### src/rtl/lvds_word_aligner.sv
// lvds_word_aligner: K28.5 comma search, word alignment and sync-acquisition
// controller between the LVDS deserializer and the 8b/10b decoder. Alignment
// uses an internal barrel shifter (SLIP_MODE=0) or external bitslip pulses
// (SLIP_MODE=1). Sync status uses lock/loss hysteresis.
module lvds_word_aligner #(
   parameter int SLIP_MODE     = 0,
   parameter int SLIP_SETTLE   = 8,
   parameter int LOCK_COMMAS   = 3,
   parameter int LOSS_ERRS     = 4,
   parameter int COMMA_TIMEOUT = 4096
) (
   input  logic       i_Clk,
   input  logic       i_ARst,
   input  logic [9:0] i10_RawData,
   input  logic       i_CodeErr,
   output logic [9:0] o10_AlignedData,
   output logic       o_Synced,
   output logic       o_BitSlip,
   output logic [3:0] o4_SlipPos,
   output logic       o_CommaAligned
);

   localparam int TO_W = $clog2(COMMA_TIMEOUT + 1);
   localparam logic [TO_W-1:0] TO_LAST   = TO_W'(COMMA_TIMEOUT - 1);
   localparam logic [3:0]      LOCK_LIM  = 4'(LOCK_COMMAS);
   localparam logic [3:0]      LOSS_LIM  = 4'(LOSS_ERRS);
   localparam logic [7:0]      SETTLE_LD = 8'(SLIP_SETTLE);

   typedef enum logic [1:0] {HUNT, SLIPWAIT, VERIFY, SYNC} alignState_e;

   alignState_e curState, nextState;

   logic [9:0]      r10_Prev;
   logic [9:0]      alignedWord_p1;
   logic [19:0]     window;
   logic [19:0]     alignedShift;
   logic [19:0]     probe;
   logic            commaFound;
   logic [3:0]      commaPos;
   logic [3:0]      alignPos;
   logic            alignedComma;
   logic            misComma;
   logic            timeout;

   logic [3:0]      slipPos, slipPosNext;
   logic [3:0]      lockCnt, lockCntNext;
   logic [3:0]      errCnt, errCntNext;
   logic [TO_W-1:0] toCnt, toCntNext;
   logic [7:0]      settleCnt, settleCntNext;
   logic            slipPulse;
   logic            commaPulse;

   function automatic logic isComma(input logic [6:0] seg);
      return (seg == 7'b0011111) || (seg == 7'b1100000);
   endfunction

   function automatic logic [3:0] satInc4(input logic [3:0] v);
      return (v == 4'hF) ? v : v + 4'd1;
   endfunction

   function automatic logic [TO_W-1:0] satIncTo(input logic [TO_W-1:0] v);
      return (v == {TO_W{1'b1}}) ? v : v + 1'b1;
   endfunction

   function automatic logic [7:0] satDec8(input logic [7:0] v);
      return (v == 8'd0) ? v : v - 8'd1;
   endfunction

   // Stage p0: the previous raw word forms the upper half of the 20-bit window
   always_ff @(posedge i_Clk or posedge i_ARst) begin
      if (i_ARst) r10_Prev <= '0;
      else        r10_Prev <= i10_RawData;
   end

   assign window       = {r10_Prev, i10_RawData};
   assign alignedShift = window << slipPos;

   // Comma scan over all ten offsets; the lowest matching offset wins
   always_comb begin
      commaFound = 1'b0;
      commaPos   = '0;
      probe      = '0;
      for (int k = 9; k >= 0; k--) begin
         probe = window << k;
         if (isComma(probe[19:13])) begin
            commaFound = 1'b1;
            commaPos   = 4'(k);
         end
      end
   end

   assign alignPos     = (SLIP_MODE != 0) ? 4'd0 : slipPos;
   assign alignedComma = commaFound && (commaPos == alignPos);
   assign misComma     = commaFound && (commaPos != alignPos);
   assign timeout      = (toCnt == TO_LAST) && !alignedComma;

   // Next-state and counter decisions for the acquisition FSM
   always_comb begin
      nextState     = curState;
      slipPosNext   = slipPos;
      lockCntNext   = lockCnt;
      errCntNext    = errCnt;
      settleCntNext = settleCnt;
      toCntNext     = toCnt;
      slipPulse     = 1'b0;
      commaPulse    = 1'b0;
      case (curState)
         HUNT: begin
            if (commaFound) begin
               if (SLIP_MODE == 0) begin
                  slipPosNext = commaPos;
                  lockCntNext = 4'd1;
                  nextState   = VERIFY;
               end else if (commaPos == 4'd0) begin
                  lockCntNext = 4'd1;
                  nextState   = VERIFY;
               end else begin
                  slipPulse     = 1'b1;
                  settleCntNext = SETTLE_LD;
                  nextState     = SLIPWAIT;
               end
            end
         end
         SLIPWAIT: begin
            settleCntNext = satDec8(settleCnt);
            if (settleCntNext == 8'd0) nextState = HUNT;
         end
         VERIFY: begin
            commaPulse = alignedComma;
            if (alignedComma) begin
               lockCntNext = satInc4(lockCnt);
               if (lockCntNext >= LOCK_LIM) nextState = SYNC;
            end else if (misComma) begin
               lockCntNext = '0;
               nextState   = HUNT;
            end else if (timeout) begin
               nextState = HUNT;
            end
         end
         SYNC: begin
            commaPulse = alignedComma;
            if (alignedComma)                errCntNext = '0;
            else if (i_CodeErr || misComma)  errCntNext = satInc4(errCnt);
            if (!alignedComma && ((errCntNext >= LOSS_LIM) || timeout)) begin
               errCntNext = '0;
               nextState  = HUNT;
            end
         end
         default: nextState = HUNT;
      endcase
      // Comma timeout only runs while waiting for aligned commas in one state
      if ((nextState != curState) || alignedComma ||
          !((curState == VERIFY) || (curState == SYNC)))
         toCntNext = '0;
      else
         toCntNext = satIncTo(toCnt);
   end

   // Stage p1: state, offset, counters and registered control pulses
   always_ff @(posedge i_Clk or posedge i_ARst) begin
      if (i_ARst) begin
         curState       <= HUNT;
         slipPos        <= '0;
         lockCnt        <= '0;
         errCnt         <= '0;
         toCnt          <= '0;
         settleCnt      <= '0;
         o_BitSlip      <= 1'b0;
         o_CommaAligned <= 1'b0;
      end else begin
         curState       <= nextState;
         slipPos        <= slipPosNext;
         lockCnt        <= lockCntNext;
         errCnt         <= errCntNext;
         toCnt          <= toCntNext;
         settleCnt      <= settleCntNext;
         o_BitSlip      <= slipPulse;
         o_CommaAligned <= commaPulse;
      end
   end

   // Stage p1: aligned word extracted from the window at the current offset
   always_ff @(posedge i_Clk or posedge i_ARst) begin
      if (i_ARst) alignedWord_p1 <= '0;
      else        alignedWord_p1 <= alignedShift[19:10];
   end

   assign o10_AlignedData = alignedWord_p1;
   assign o_Synced        = (curState == SYNC);
   assign o4_SlipPos      = slipPos;

endmodule
### config.mk
export PLATFORM = asap7
export DESIGN_NAME = lvds_word_aligner
export DESIGN_NICKNAME = d
export VERILOG_FILES = /design/src/rtl/lvds_word_aligner.sv
export SDC_FILE = /design/constraint.sdc
export NUM_CORES = 1
export LEC_CHECK = 0
export BUFFER_PORTS_ARGS = -buffer_cell BUFx4_ASAP7_75t_R
export CAP_MARGIN = 20
export CELL_PAD_IN_SITES_DETAIL_PLACEMENT = 1
export CELL_PAD_IN_SITES_GLOBAL_PLACEMENT = 1
export CORE_ASPECT_RATIO = 0.75
export CORE_MARGIN = 2
export CORE_UTILIZATION = 30
export CORNER = TC
export CTS_CLUSTER_DIAMETER = 15
export DETAILED_ROUTE_END_ITERATION = 16
export HOLD_SLACK_MARGIN = 2.0
export PLACE_DENSITY = 0.64
export SYNTH_ARGS = -nofsm -noshare
export SYNTH_HDL_FRONTEND = slang
export SYNTH_SLANG_ARGS = --single-unit
### constraint.sdc
# times in ps, capacitances in fF
create_clock -name i_Clk -period 1270 [get_ports i_Clk]
set_input_delay 190.5 -clock i_Clk [delete_from_list [all_inputs] [get_ports i_Clk]]
set_output_delay 190.5 -clock i_Clk [all_outputs]
set_load 5 [all_outputs]
==> impl.org, run 1 <==
** Synthesis
- For this run, the number of Yosys warnings is 1.
- Commonest register cell after synthesis :: DFFASRHQNx1_ASAP7_75t_R
- The share of the Yosys chip area taken by registers is 36.5%.
- Post-Synthesis Cells :: 442
- Of all flip-flops after synthesis, the portion carrying an async set or reset was 100%.
- Number of distinct library cells after synthesis :: 39
- Post-synthesis sequential element count :: 54
- In the post-synthesis netlist, the biggest area contributors are DFFASRHQNx1_ASAP7_75t_R (37%), AO21x1_ASAP7_75t_R (6.7%), OA21x2_ASAP7_75t_R (6.2%).
- In this run the mean area of a mapped cell was 0.127 sq um.
- DFFASRHQNx1_ASAP7_75t_R takes more of the synthesized area than any other cell.
- Yosys top cell area share :: 36.5%
- After synthesis the cells add up to 56.0 sq um.

** Placed design
- After detailed placement, the total cell area comes to 61.8 sq um.
- Setup Slack @ Placement :: 693 ps
- Global placement routability congestion :: 0.583
- Post-detailed-placement half-perimeter wirelength :: 956 um
- Buffers placed on the I/O ports in this run total 28.

** Floorplanning
- I/O pin cnt :: 30
- Number of rows in the core area :: 43
- Initial core utilization :: 30.7%
- After floorplanning, the core was sized to cover 182 sq um.
- Chip Height :: 15.8 um
- The floorplan step defined a die boundary enclosing 313 sq um.
- Chip width :: 19.8 um

** Timing
- Sum of negative setup slack :: 0 ps
- Unrepaired setup endpoints after global routing :: no
- Final-report max-slew violation count :: 0
- Slew Limit Headroom :: 24.4%
- Clock skew on the completed layout was measured at 5.11 ps.
- Worst-case setup margin in the final layout :: 686 ps
- Maximum clock frequency :: 1.71 GHz
- On the final layout, the worst hold slack is 63.3 ps.
- Final setup violation count :: 0
- The clock period could shrink to 584 ps.
- The number of failing hold endpoints at the final stage is 0.
- For the pin with the worst max-slew slack, the measured transition is 242 ps.
- In the finished design, the share of the clock period the worst path needs comes to 45.9%.

** Drt
- Via count :: 4179
- The first detailed-routing pass took 4 iterations.
- Detail-routed net length per standard cell :: 2.13 um
- Number of vias per cell :: 7.05
- Number of DRC markers in iteration 0 :: 129
- Wire length after detailed routing :: 1270 um
- Number of routed nets with antenna violations :: 0
- In the routed design, unresolved DRC markers number 0.

** Power
- Relative contribution of sequential cells to total power :: 33.0%
- Internal power contribution :: 117 uW
- Static power due to leakage :: 45.6 nW
- Peak VDD IR :: 1.20 mV
- Combinational logic burns 53.0% of the power.
- Switching power of the nets :: 89.9 uW
- Net switching is 43.5% of the power.
- In this run the power density over the cells is 3300 nW/um^2.
- Share of total power in the clock network :: 14.0%

** Critical path
- STA puts the critical path data required time at 1080 ps.
- The worst setup path is of the reg2out kind.
- The setup check on the worst reg-to-reg path leaves a slack of 809 ps.
- STA puts the critical path data arrival time at 393 ps.
- Maximum fanout encountered on the critical timing path :: 27
- STA classifies the critical path endpoint as an output port.
- The worst setup path is launched from a register.

** CTS
- Maximum buffer depth of the clock tree :: 2
- # resized after CTS :: 0
- Number of buffers inserted by hold repair at cts :: 0
- For the worst-skew pair, the clock arrives at the later sink with an insertion delay of 64 ps.
- After clock tree synthesis, the clock-pin slew on the worst setup and hold paths is 33 ps.
- Clock tree from TritonCTS :: built
- Number of buffers created by CTS :: 5
- CTS built an H-tree with a depth of 2.
- Buffer cell driving the clock tree root :: BUFx4_ASAP7_75t_R
- Clock sinks :: 54
- In this run the post-CTS setup repair buffer count came out at 0.

** Finish
- Final Net Count :: 519
- Area grow syn2layout :: 11.9%
- Of the cells placed in the final design, the portion with a size suffix greater than 1 is 28.4%.
- The finished cells cover 62.7 sq um.
- The number of antenna diodes in the final layout is 0.
- Commonest non-fill, non-tap cells in the layout :: DFFASRHQNx1_ASAP7_75t_R (54), TIEHIx1_ASAP7_75t_R (54), INVx1_ASAP7_75t_R (53)

** Global route
- Via count of the first global-routing pass :: 3788
- Aggregate global routing overflow :: 0
- Wire length of the first global-routing pass :: 1990 um
- Entering global routing, the biggest net connects 55 pins.
- Overall global routing resource usage :: 4.89%

** Min path
- The path class of the tightest hold or removal check is reg2reg.

** Run status
- Result of the run :: complete, no violations

** Flow run
- Number of maximum-capacitance violations :: 0
==> registers in the layout, indices dropped and copies added (netlist names) <==
| register | count |
|---|---|
| settleCnt | 8 |
| errCnt | 2 |
| toCnt | 13 |
| r10_Prev | 10 |
| o_CommaAligned | 1 |
| o10_AlignedData | 10 |
| o4_SlipPos | 4 |
| curState | 2 |
| lockCnt | 4 |
==> through the flow <==
stage	power, mW	util, %	std cells
floorplan	0.160	-	495
global placement	0.179	33.9	585
detailed placement	0.180	33.9	585
CTS	0.209	34.4	593
global route	0.217	34.4	593
finish	0.207	34.4	593
==> layer usage <==
layer  vias up  global-route usage [%]  wire length [um]
M3         191                    8.75               560
M2        2343                    12.6               588
M5           0                    1.25                30
M4          29                    1.23                87
M1        1616                       -                 -
M6           0                       0                 0
M7           -                       0                 0
==> worst max-delay path: stages (launching register included) <==
cell and delay, ps:
DFFASRHQNx1_ASAP7_75t_R 145, INVx1_ASAP7_75t_R 112, BUFx4_ASAP7_75t_R 67
==> cell usage after synthesis, types with 2 or more instances <==
cell / number
AOI22x1_ASAP7_75t_R: 2
BUFx4f_ASAP7_75t_R: 2
DFFASRHQNx1_ASAP7_75t_R: 54
INVx1_ASAP7_75t_R: 54
AOI21x1_ASAP7_75t_R: 11
OR2x2_ASAP7_75t_R: 17
OAI22x1_ASAP7_75t_R: 4
OR4x1_ASAP7_75t_R: 11
NOR2x1_ASAP7_75t_R: 22
AND4x1_ASAP7_75t_R: 14
OA211x2_ASAP7_75t_R: 19
AND5x1_ASAP7_75t_R: 3
AND2x2_ASAP7_75t_R: 24
BUFx2_ASAP7_75t_R: 20
OAI21x1_ASAP7_75t_R: 9
AO32x1_ASAP7_75t_R: 6
AOI211x1_ASAP7_75t_R: 2
AO22x1_ASAP7_75t_R: 3
XOR2x2_ASAP7_75t_R: 6
OR3x1_ASAP7_75t_R: 21
NAND2x1_ASAP7_75t_R: 32
OR5x1_ASAP7_75t_R: 4
AO21x1_ASAP7_75t_R: 43
AND3x1_ASAP7_75t_R: 11
OA21x2_ASAP7_75t_R: 34
==> kinds of logic (layout without fill, tap and decap cells) <==
logic type / count (synthesis) / after routing / synth area share (%)
xor+xnor: 7 / 7 / 2.00
other cells: 2 / 55 / 0.156
simple gates: 162 / 162 / 26.5
buf+inv: 78 / 90 / 7.65
compound gates: 139 / 139 / 27.2
flops: 54 / 54 / 36.5
==> power by group through the flow <==
stage	Clock [mW]	Combinational [mW]	Sequential [mW]
2_1_floorplan	0	0.102	0.0584
3_3_place_gp	0	0.110	0.0695
3_5_place_dp	0	0.111	0.0697
4_1_cts	0.0295	0.111	0.0684
5_1_grt	0.0310	0.116	0.0696
6_report	0.0290	0.110	0.0683
==> final timing paths <==
check | cells after the start | startpoint | endpoint
hold / removal | 1 | settleCnt[7] | settleCnt[7]
max in group asynchronous | 2 | i_ARst | settleCnt[5]
setup / recovery | 2 | o4_SlipPos[1] | o4_SlipPos[1]
hold reg to reg | 1 | settleCnt[7] | settleCnt[7]
min in group asynchronous | 2 | i_ARst | lockCnt[3]
setup reg to reg | 9 | r10_Prev[0] | lockCnt[1]
==> final cells by class <==
type	count	area (sq um)
fill	1077	120
timing repair buffer	28	2.86
tap	86	2.51
clock buffer	6	0.685
tie	55	2.41
inverter	54	2.38
multi-input combinational	308	31.2
sequential	54	20.5
clock inverter	2	0.204
(Power assumes the default switching activity.)
==> inputs of run 2 (changes only) <==
==> constraint.sdc (replaced) <==
# times in ps, capacitances in fF
create_clock -name i_Clk -period 560 [get_ports i_Clk]
set_input_delay 84 -clock i_Clk [delete_from_list [all_inputs] [get_ports i_Clk]]
set_output_delay 84 -clock i_Clk [all_outputs]
set_load 5 [all_outputs]
==> impl.org, run 2 (same netlist as run 1, synthesis figures left out) <==
** CTS
- The hold buffer count at cts came to 0 (unchanged).
- Clock slew at the register clock pins of the worst setup and hold paths :: 33 ps (about the same)
- The TritonCTS buffer count came to 5 (unchanged).
- Clock sinks :: 54 (unchanged)
- The count of H-tree levels built during CTS came to 2 (unchanged).
- The clock latency reported for the late side of the worst-skew pair is 63 ps (was 64 ps).
- The maximum clock insertion buffer count is 2 (unchanged).
- The root buffer cell is BUFx4_ASAP7_75t_R (unchanged).
- The clock tree from TritonCTS is built (unchanged).
- # resized after CTS :: 0 (unchanged)
- Setup bufs post-CTS :: 0 (unchanged)

** Global route
- Aggregate global routing overflow :: 0 (unchanged)
- Pin count of the biggest net entering global routing :: 55 (unchanged)
- Overall global routing resource usage :: 4.99% (was 4.89%)
- Wire length of the first global-routing pass :: 2040 um (was 1990 um)
- Via count of the first global-routing pass :: 3904 (was 3788)

** Finish
- Final Net Count :: 522 (was 519)
- The antenna diode instance count was 0 (unchanged).
- Area grow syn2layout :: 12.0% (was 11.9%)
- Final std cells w/o fill :: 595 (was 593)
- Post-route standard cell area excluding fillers :: 62.8 sq um (was 62.7 sq um)
- Share of the core filled with cells in the final layout :: 34.4% (about the same)
- The flip-flop count of the largest register after layout is 13 (unchanged).
- Register bank with the most flops :: toCnt (unchanged)
- Fraction of layout cells with a size suffix above 1 :: 28.7% (was 28.4%)
- Commonest non-fill, non-tap cells in the layout :: DFFASRHQNx1_ASAP7_75t_R (54), TIEHIx1_ASAP7_75t_R (54), INVx1_ASAP7_75t_R (53) (unchanged)

** Placed design
- The routability congestion estimate is 0.573 (was 0.583).
- Port Buf Inserts :: 28 (unchanged)
- Cell Count Post-Placement :: 588 (was 585)
- The post-placement worst setup slack is 89.9 ps (was 693 ps).
- The detailed placement HPWL came to 968 um (was 956 um).
- The instance area after placement is 62.1 sq um (was 61.8 sq um).

** Floorplanning
- Number of rows in the core area :: 43 (unchanged)
- Area of the core region :: 182 sq um (unchanged)
- The boundary pin count came to 30 (unchanged).
- Area enclosed by the die boundary :: 313 sq um (unchanged)
- Chip width :: 19.8 um (unchanged)
- The initial standard-cell utilization of the core came to 30.7% (unchanged).
- The die span in y was 15.8 um (unchanged).

** Timing
- The maximum clock skew at final layout came to 5.46 ps (was 5.11 ps).
- Final-report max-slew violation count :: 0 (unchanged)
- Number of hold-slack violations in the final timing report :: 0 (unchanged)
- The worst-margin pin slew came to 245 ps (was 242 ps).
- Worst hold slack across all endpoints :: 25.9 ps (was 63.3 ps)
- The setup TNS came to 0 ps (unchanged).
- The final worst-path setup slack is 102 ps (was 686 ps).
- Part of the cycle the worst path needs :: 81.8%
- Clock period minus worst slack :: 458 ps
- The final number of setup-violating endpoints is 0 (unchanged).
- Derived from the worst setup path, the maximum achievable clock frequency is 2.18 GHz.
- The max-slew headroom at the worst pin was 23.4% (was 24.4%).
- Unrepaired setup endpoints after global routing: no (unchanged).

** Critical path
- Start-to-end type of the worst setup path :: reg2reg (was reg2out)
- The top fanout value on the critical path is 13 (was 27).
- Arrival time of the worst setup path :: 504 ps (was 393 ps)
- The data required time of the critical path was 606 ps (was 1080 ps).
- The type of origin of the critical path was a register (unchanged).
- Crit path capture type :: register (was output port)

** Run status
- Result of the run :: complete, no violations (unchanged)

** Drt
- Number of DRC markers in iteration 0 :: 152 (was 129)
- The average wire per standard cell was 2.16 um (was 2.13 um).
- Number of detailed-routing iterations run before antenna repair :: 4 (unchanged)
- Via count :: 4214 (was 4179)
- The routed via count divided by cell count came to 7.08 (was 7.05).
- Wire length after detailed routing :: 1290 um (was 1270 um)
- Remaining design rule violation count :: 0 (unchanged)
- Number of routed nets with antenna violations :: 0 (unchanged)

** Power
- Overall power of the completed layout :: 463 uW (was 207 uW)
- The highest ir drop seen on vdd was 2.73 mV (was 1.20 mV).
- Static power due to leakage :: 45.8 nW (was 45.6 nW)
- Power per unit of standard cell area :: 7370 nW/um^2 (was 3300 nW/um^2)

** Min path
- The worst hold path class was in2reg (was reg2reg).

** Flow run
- The count of maximum capacitance violations is 0 (unchanged).
[run 2: where the power goes]
group          switching, mW  leakage, nW  internal [mW]
sequential            0.0295         8.55          0.118
clock                 0.0390        0.801         0.0183
combinational          0.134         36.5          0.124
[run 2: final cells by class]
cell class                      count  area [sq um]
Timing Repair Buffer               31          3.12
Multi-Input combinational cell    308          31.2
Clock buffer                        5         0.510
Sequential cell                    54          20.5
Fill cell                        1111           120
Inverter                           54          2.38
Tap cell                           86          2.51
Tie cell                           55          2.41
Clock inverter                      2         0.175
[run 2: critical path: stages, from the launching register on]
cell and delay [ps]:
DFFASRHQNx1_ASAP7_75t_R 93, INVx1_ASAP7_75t_R 52, OR4x1_ASAP7_75t_R 38, OAI22x1_ASAP7_75t_R 18, OR4x1_ASAP7_75t_R 49, OR3x1_ASAP7_75t_R 50, NOR2x1_ASAP7_75t_R 24, AO22x1_ASAP7_75t_R 33
OA21x2_ASAP7_75t_R 41, OA211x2_ASAP7_75t_R 35
[run 2: metal layers]
| layer | GRT usage (%) | vias to the layer above | wire [um] | part of all wire (%) |
|---|---|---|---|---|
| M6 | 0 | 0 | 0 | 0 |
| M3 | 8.80 | 196 | 561 | 44 |
| M1 | - | 1621 | - | - |
| M5 | 1.34 | 0 | 33 | 2.6 |
| M7 | 0 | - | 0 | 0 |
| M4 | 1.20 | 25 | 89 | 6.9 |
| M2 | 13.1 | 2372 | 603 | 47 |
[run 2: final timing paths]
kind | startpoint | to | slack [ps] | cells past startpoint
worst max-delay path | r10_Prev[0] | toCnt[2] | 102 | 9
worst min-delay path | i10_RawData[2] | r10_Prev[2] | 26 | 1
worst max register to register | r10_Prev[0] | toCnt[2] | 102 | 9
worst min register to register | lockCnt[0] | lockCnt[0] | 63 | 1
max in group asynchronous | i_ARst | r10_Prev[8] | 428 | 2
min in group asynchronous | i_ARst | r10_Prev[0] | 83 | 2
==> inputs of run 3 (changes only) <==
--- a/config.mk
+++ b/config.mk
@@ -5,6 +5,7 @@
 export SDC_FILE = /design/constraint.sdc
 export NUM_CORES = 1
 export LEC_CHECK = 0
+export ABC_AREA = 1
 export BUFFER_PORTS_ARGS = -buffer_cell BUFx4_ASAP7_75t_R
 export CAP_MARGIN = 20
 export CELL_PAD_IN_SITES_DETAIL_PLACEMENT = 1
==> constraint.sdc (replaced) <==
# times in ps, capacitances in fF
create_clock -name i_Clk -period 430 [get_ports i_Clk]
set_input_delay 64.5 -clock i_Clk [delete_from_list [all_inputs] [get_ports i_Clk]]
set_output_delay 64.5 -clock i_Clk [all_outputs]
set_load 5 [all_outputs]
==> impl.org, run 3 <==
** Run status
- Result of the run: complete, no violations (unchanged).

** Floorplanning
- Area enclosed by the die boundary :: 363 sq um (was 313 sq um)
- Initial core utilization :: 30.9% (was 30.7%)
- The placeable core area came to 219 sq um (was 182 sq um).
- The die span in y is 17.0 um (was 15.8 um).
- Number of rows in the core area :: 47 (was 43)
- The boundary pin count is 30 (unchanged).
- Chip width :: 21.4 um (was 19.8 um)

** Synthesis
- Commonest register cell after synthesis :: DFFASRHQNx1_ASAP7_75t_R (unchanged)
- Dominant cell by count in the synthesized netlist :: INVx1_ASAP7_75t_R
- Largest cells by area after synthesis :: DFFASRHQNx1_ASAP7_75t_R (30%), AO21x1_ASAP7_75t_R (8.4%), NOR2x1_ASAP7_75t_R (7.9%) (was DFFASRHQNx1_ASAP7_75t_R (37%), AO21x1_ASAP7_75t_R (6.7%), OA21x2_ASAP7_75t_R (6.2%))
- The top-area cell type share of the netlist area came to 30.2% (was 36.5%).
- Post-Synthesis Cells :: 531 (was 442)
- The biggest area consumer among synthesized cells is DFFASRHQNx1_ASAP7_75t_R (unchanged).
- Average footprint of a synthesized cell :: 0.128 sq um (was 0.127 sq um)
- Commonest cells post-synth: INVx1_ASAP7_75t_R (72), AO21x1_ASAP7_75t_R (65), NOR2x1_ASAP7_75t_R (61) (was DFFASRHQNx1_ASAP7_75t_R (54), INVx1_ASAP7_75t_R (54), AO21x1_ASAP7_75t_R (43)).
- Number of distinct library cells after synthesis :: 41 (was 39)
- Async set-or-reset flop fraction in the synthesized netlist :: 100% (unchanged)
- The count of state elements after synthesis is 54 (unchanged).
- Cell area after synthesis :: 67.8 sq um (was 56.0 sq um)
- Synthesis warning total :: 1 (unchanged)
- Sequential-to-total area share from yosys stat :: 30.2% (was 36.5%)

** Drt
- Number of routed nets with antenna violations :: 0 (unchanged)
- The number of search-and-repair iterations in the first detailed-routing pass was 3 (was 4).
- Detail-routed net length per standard cell :: 1.83 um (was 2.16 um)
- Number of vias per cell :: 6.15 (was 7.08)
- The via total after detailed routing was 4480 (was 4214).
- Wire length after detailed routing :: 1340 um (was 1290 um)
- Remaining design rule violation count :: 0 (unchanged)
- The number of design-rule violations left by the first detailed-router iteration came to 118 (was 152).

** Critical path
- The most frequent cell on the critical path is NAND2x2_ASAP7_75t_R (was OR4x1_ASAP7_75t_R).
- Arrival time of the worst setup path :: 466 ps (was 504 ps)
- Kind of start point of the critical path :: register (unchanged)
- Crit path capture type :: register (unchanged)
- The top fanout value on the critical path was 7 (was 13).
- Start-to-end type of the worst setup path :: reg2reg (unchanged)
- Critical-path cell list :: BUFx6f, NAND2x2, INVx3, NAND2x2, BUFx3, INVx1, AOI21x1, OAI21x1, NOR2x1, NAND3x1, NAND2x2, NOR2x2, NAND2x2, INVx1, AND3x4, BUFx3, BUFx3, NOR3x1 (was INVx1, OR4x1, OAI22x1, OR4x1, OR3x1, NOR2x1, AO22x1, OA21x2, OA211x2)
- Highest-delay cell along the critical path :: DFFASRHQNx1_ASAP7_75t_R (unchanged)
- WP data required :: 474 ps (was 606 ps)
- The worst stage delay on the critical path came to 65 ps (was 93 ps).
- The worst reg-to-reg setup slack is 8 ps (was 102 ps).

** Finish
- The final design instance area without fill was 77.8 sq um (was 62.8 sq um).
- Final std cells w/o fill :: 729 (was 595)
- The register with the most flip-flops was toCnt (unchanged).
- The utilization after layout came to 35.5% (was 34.4%).
- Fraction of layout cells with a size suffix above 1 :: 32.3% (was 28.7%)
- The antenna diode instance count is 0 (unchanged).
- The library cell used most frequently in the layout, excluding fill and tap cells, is INVx1_ASAP7_75t_R.
- The area growth from synthesis to final layout was 14.8% (was 12.0%).
- The flip-flop count of the largest register after layout was 13 (unchanged).
- Fill cell total of the finished layout :: 1302 (was 1111)
- Final Net Count :: 647 (was 522)
- Commonest non-fill, non-tap cells in the layout: INVx1_ASAP7_75t_R (71), AO21x1_ASAP7_75t_R (65), NOR2x1_ASAP7_75t_R (61) (was DFFASRHQNx1_ASAP7_75t_R (54), TIEHIx1_ASAP7_75t_R (54), INVx1_ASAP7_75t_R (53)).

** Global route
- Aggregate global routing overflow :: 0 (unchanged)
- The wire length of the first global-routing pass came to 2220 um (was 2040 um).
- The all-layer global routing usage is 4.66% (was 4.99%).
- Pin count of the biggest net entering global routing :: 55 (unchanged)
- Via count of the first global-routing pass :: 4506 (was 3904)

** Timing
- The upper clock frequency limit came to 2.37 GHz (was 2.18 GHz).
- Slew Limit Headroom :: 23.6% (was 23.4%)
- Worst clock skew :: 4.23 ps (was 5.46 ps)
- Number of hold-slack violations in the final timing report :: 0 (unchanged)
- The final worst-path setup slack was 7.85 ps (was 102 ps).
- Clock period minus worst slack :: 422 ps (was 458 ps)
- Final setup violation count :: 0 (unchanged)
- Final-report max-slew violation count :: 0 (unchanged)
- The worst-margin pin slew was 244 ps (was 245 ps).
- The final clock period utilization by the worst path came to 98.2% (was 81.8%).
- Unrepaired setup endpoints after global routing :: yes (was no)

** CTS
- Number of buffers created by CTS :: 5 (unchanged)
- Count of H-tree levels built during CTS :: 2 (unchanged)
- The clock tree from TritonCTS is built (unchanged).
- The maximum clock insertion buffer count was 2 (unchanged).
- Insertion delay to the later sink of the worst-skew pair :: 62 ps (was 63 ps)
- Clock sinks :: 54 (unchanged)
- Clock slew at the register clock pins of the worst setup and hold paths :: 31 ps (was 33 ps)
- Buffer cell driving the clock tree root :: BUFx4_ASAP7_75t_R (unchanged)

** Placed design
- Global placement routability congestion :: 0.539 (was 0.573)
- The total of buffers placed on input and output ports came to 28 (unchanged).
- Setup Slack @ Placement :: -4.70 ps (was 89.9 ps)
- The number of placed cells counting well taps is 713 (was 588).
- The instance area after placement was 76.0 sq um (was 62.1 sq um).
- Post-detailed-placement half-perimeter wirelength :: 1080 um (was 968 um)

** Power
- The leakage power is 60.8 nW (was 45.8 nW).
- Peak VDD IR :: 1.84 mV (was 2.73 mV)
- The total power density per cell area is 7660 nW/um^2 (was 7370 nW/um^2).
- Overall power of the completed layout :: 596 uW (was 463 uW)

** Min path
- The worst hold path class is in2reg (unchanged).

** Flow run
- The count of maximum capacitance violations is 0 (unchanged).
==> run 3: cell count changes after synthesis, moves of 15 or more <==
cell,before,now
AO21x1_ASAP7_75t_R,43,65
NAND2x2_ASAP7_75t_R,0,18
NOR2x1_ASAP7_75t_R,22,61
OR2x2_ASAP7_75t_R,17,0
OA211x2_ASAP7_75t_R,19,1
OA21x2_ASAP7_75t_R,34,10
OR3x1_ASAP7_75t_R,21,6
INVx1_ASAP7_75t_R,54,72
NOR2x2_ASAP7_75t_R,0,20
==> run 3: power by group <==
part | total (mW) | switching [mW] | internal [mW]
Clock | 0.0896 | 0.0497 | 0.0399
Sequential | 0.166 | 0.0171 | 0.148
Combinational | 0.341 | 0.193 | 0.147
==> run 3: path summary, 6_finish.rpt <==
| check | startpoint | endpoint | cells after the start |
|---|---|---|---|
| worst max-delay path | r10_Prev[4] | toCnt[9] | 18 |
| worst min-delay path | i10_RawData[3] | r10_Prev[3] | 1 |
| worst max register to register | r10_Prev[4] | toCnt[9] | 18 |
| worst min register to register | lockCnt[0] | lockCnt[0] | 1 |
| max in group asynchronous | i_ARst | toCnt[10] | 2 |
| min in group asynchronous | i_ARst | o10_AlignedData[4] | 2 |
==> run 3: metrics by stage <==
step | setup TNS, ps | hold slack [ps]
final | 0 | 7.65
after global routing | -139 | 2.09
after CTS | 0 | 4.66
after detailed placement | -14.4 | 68.5
after global placement | 0 | 68.5
after floorplan | -163 | 54.1
==> run 3: cell type report <==
class	instances	area (sq um)	area share [%]
sequential	54	20.5	26.3
clock buffer	7	0.889	1.14
inverter	87	4.20	5.40
clock inverter	1	0.0875	0.112
tap	94	2.74	3.52
tie	55	2.41	3.09
timing repair buffer	71	7.22	9.28
multi-input combinational	360	39.8	51.1
==> run 3: logic make-up (layout without fill, tap and decap cells) <==
group / count (synthesis) / after routing / synth area share [%]
other cells: 2 / 55 / 0.129
buf+inv: 115 / 166 / 11.1
flops: 54 / 54 / 30.2
xor+xnor: 12 / 12 / 2.86
simple gates: 229 / 229 / 37.6
compound gates: 119 / 119 / 18.1
==> run 3: metal layers <==
| metal | track usage [%] | wire (um) | part of all wire [%] |
|---|---|---|---|
| M7 | 0 | 0 | 0 |
| M6 | 0 | 0 | 0 |
| M5 | 0.868 | 25 | 1.9 |
| M4 | 1.65 | 69 | 5.2 |
| M3 | 9.35 | 643 | 48 |
| M2 | 10.7 | 595 | 45 |
==> run 3: worst max-delay path: cells and delay by family (launching register included) <==
family / cells / cell delay, ps
compound gates: 2 / 24
buf+inv: 7 / 138
flops: 1 / 65
simple gates: 9 / 168
==> run 3: repair_timing <==
| action | 4_1_cts | 5_1_grt |
|---|---|---|
| endpoints found under the setup margin | 11 | 16 |
| hold buffers | 0 | 3 |
| setup buffers | 0 | 5 |
| endpoints found under the hold margin | 0 | 3 |
| pin swaps | 0 | 3 |
| resized for setup | 1 | 2 |
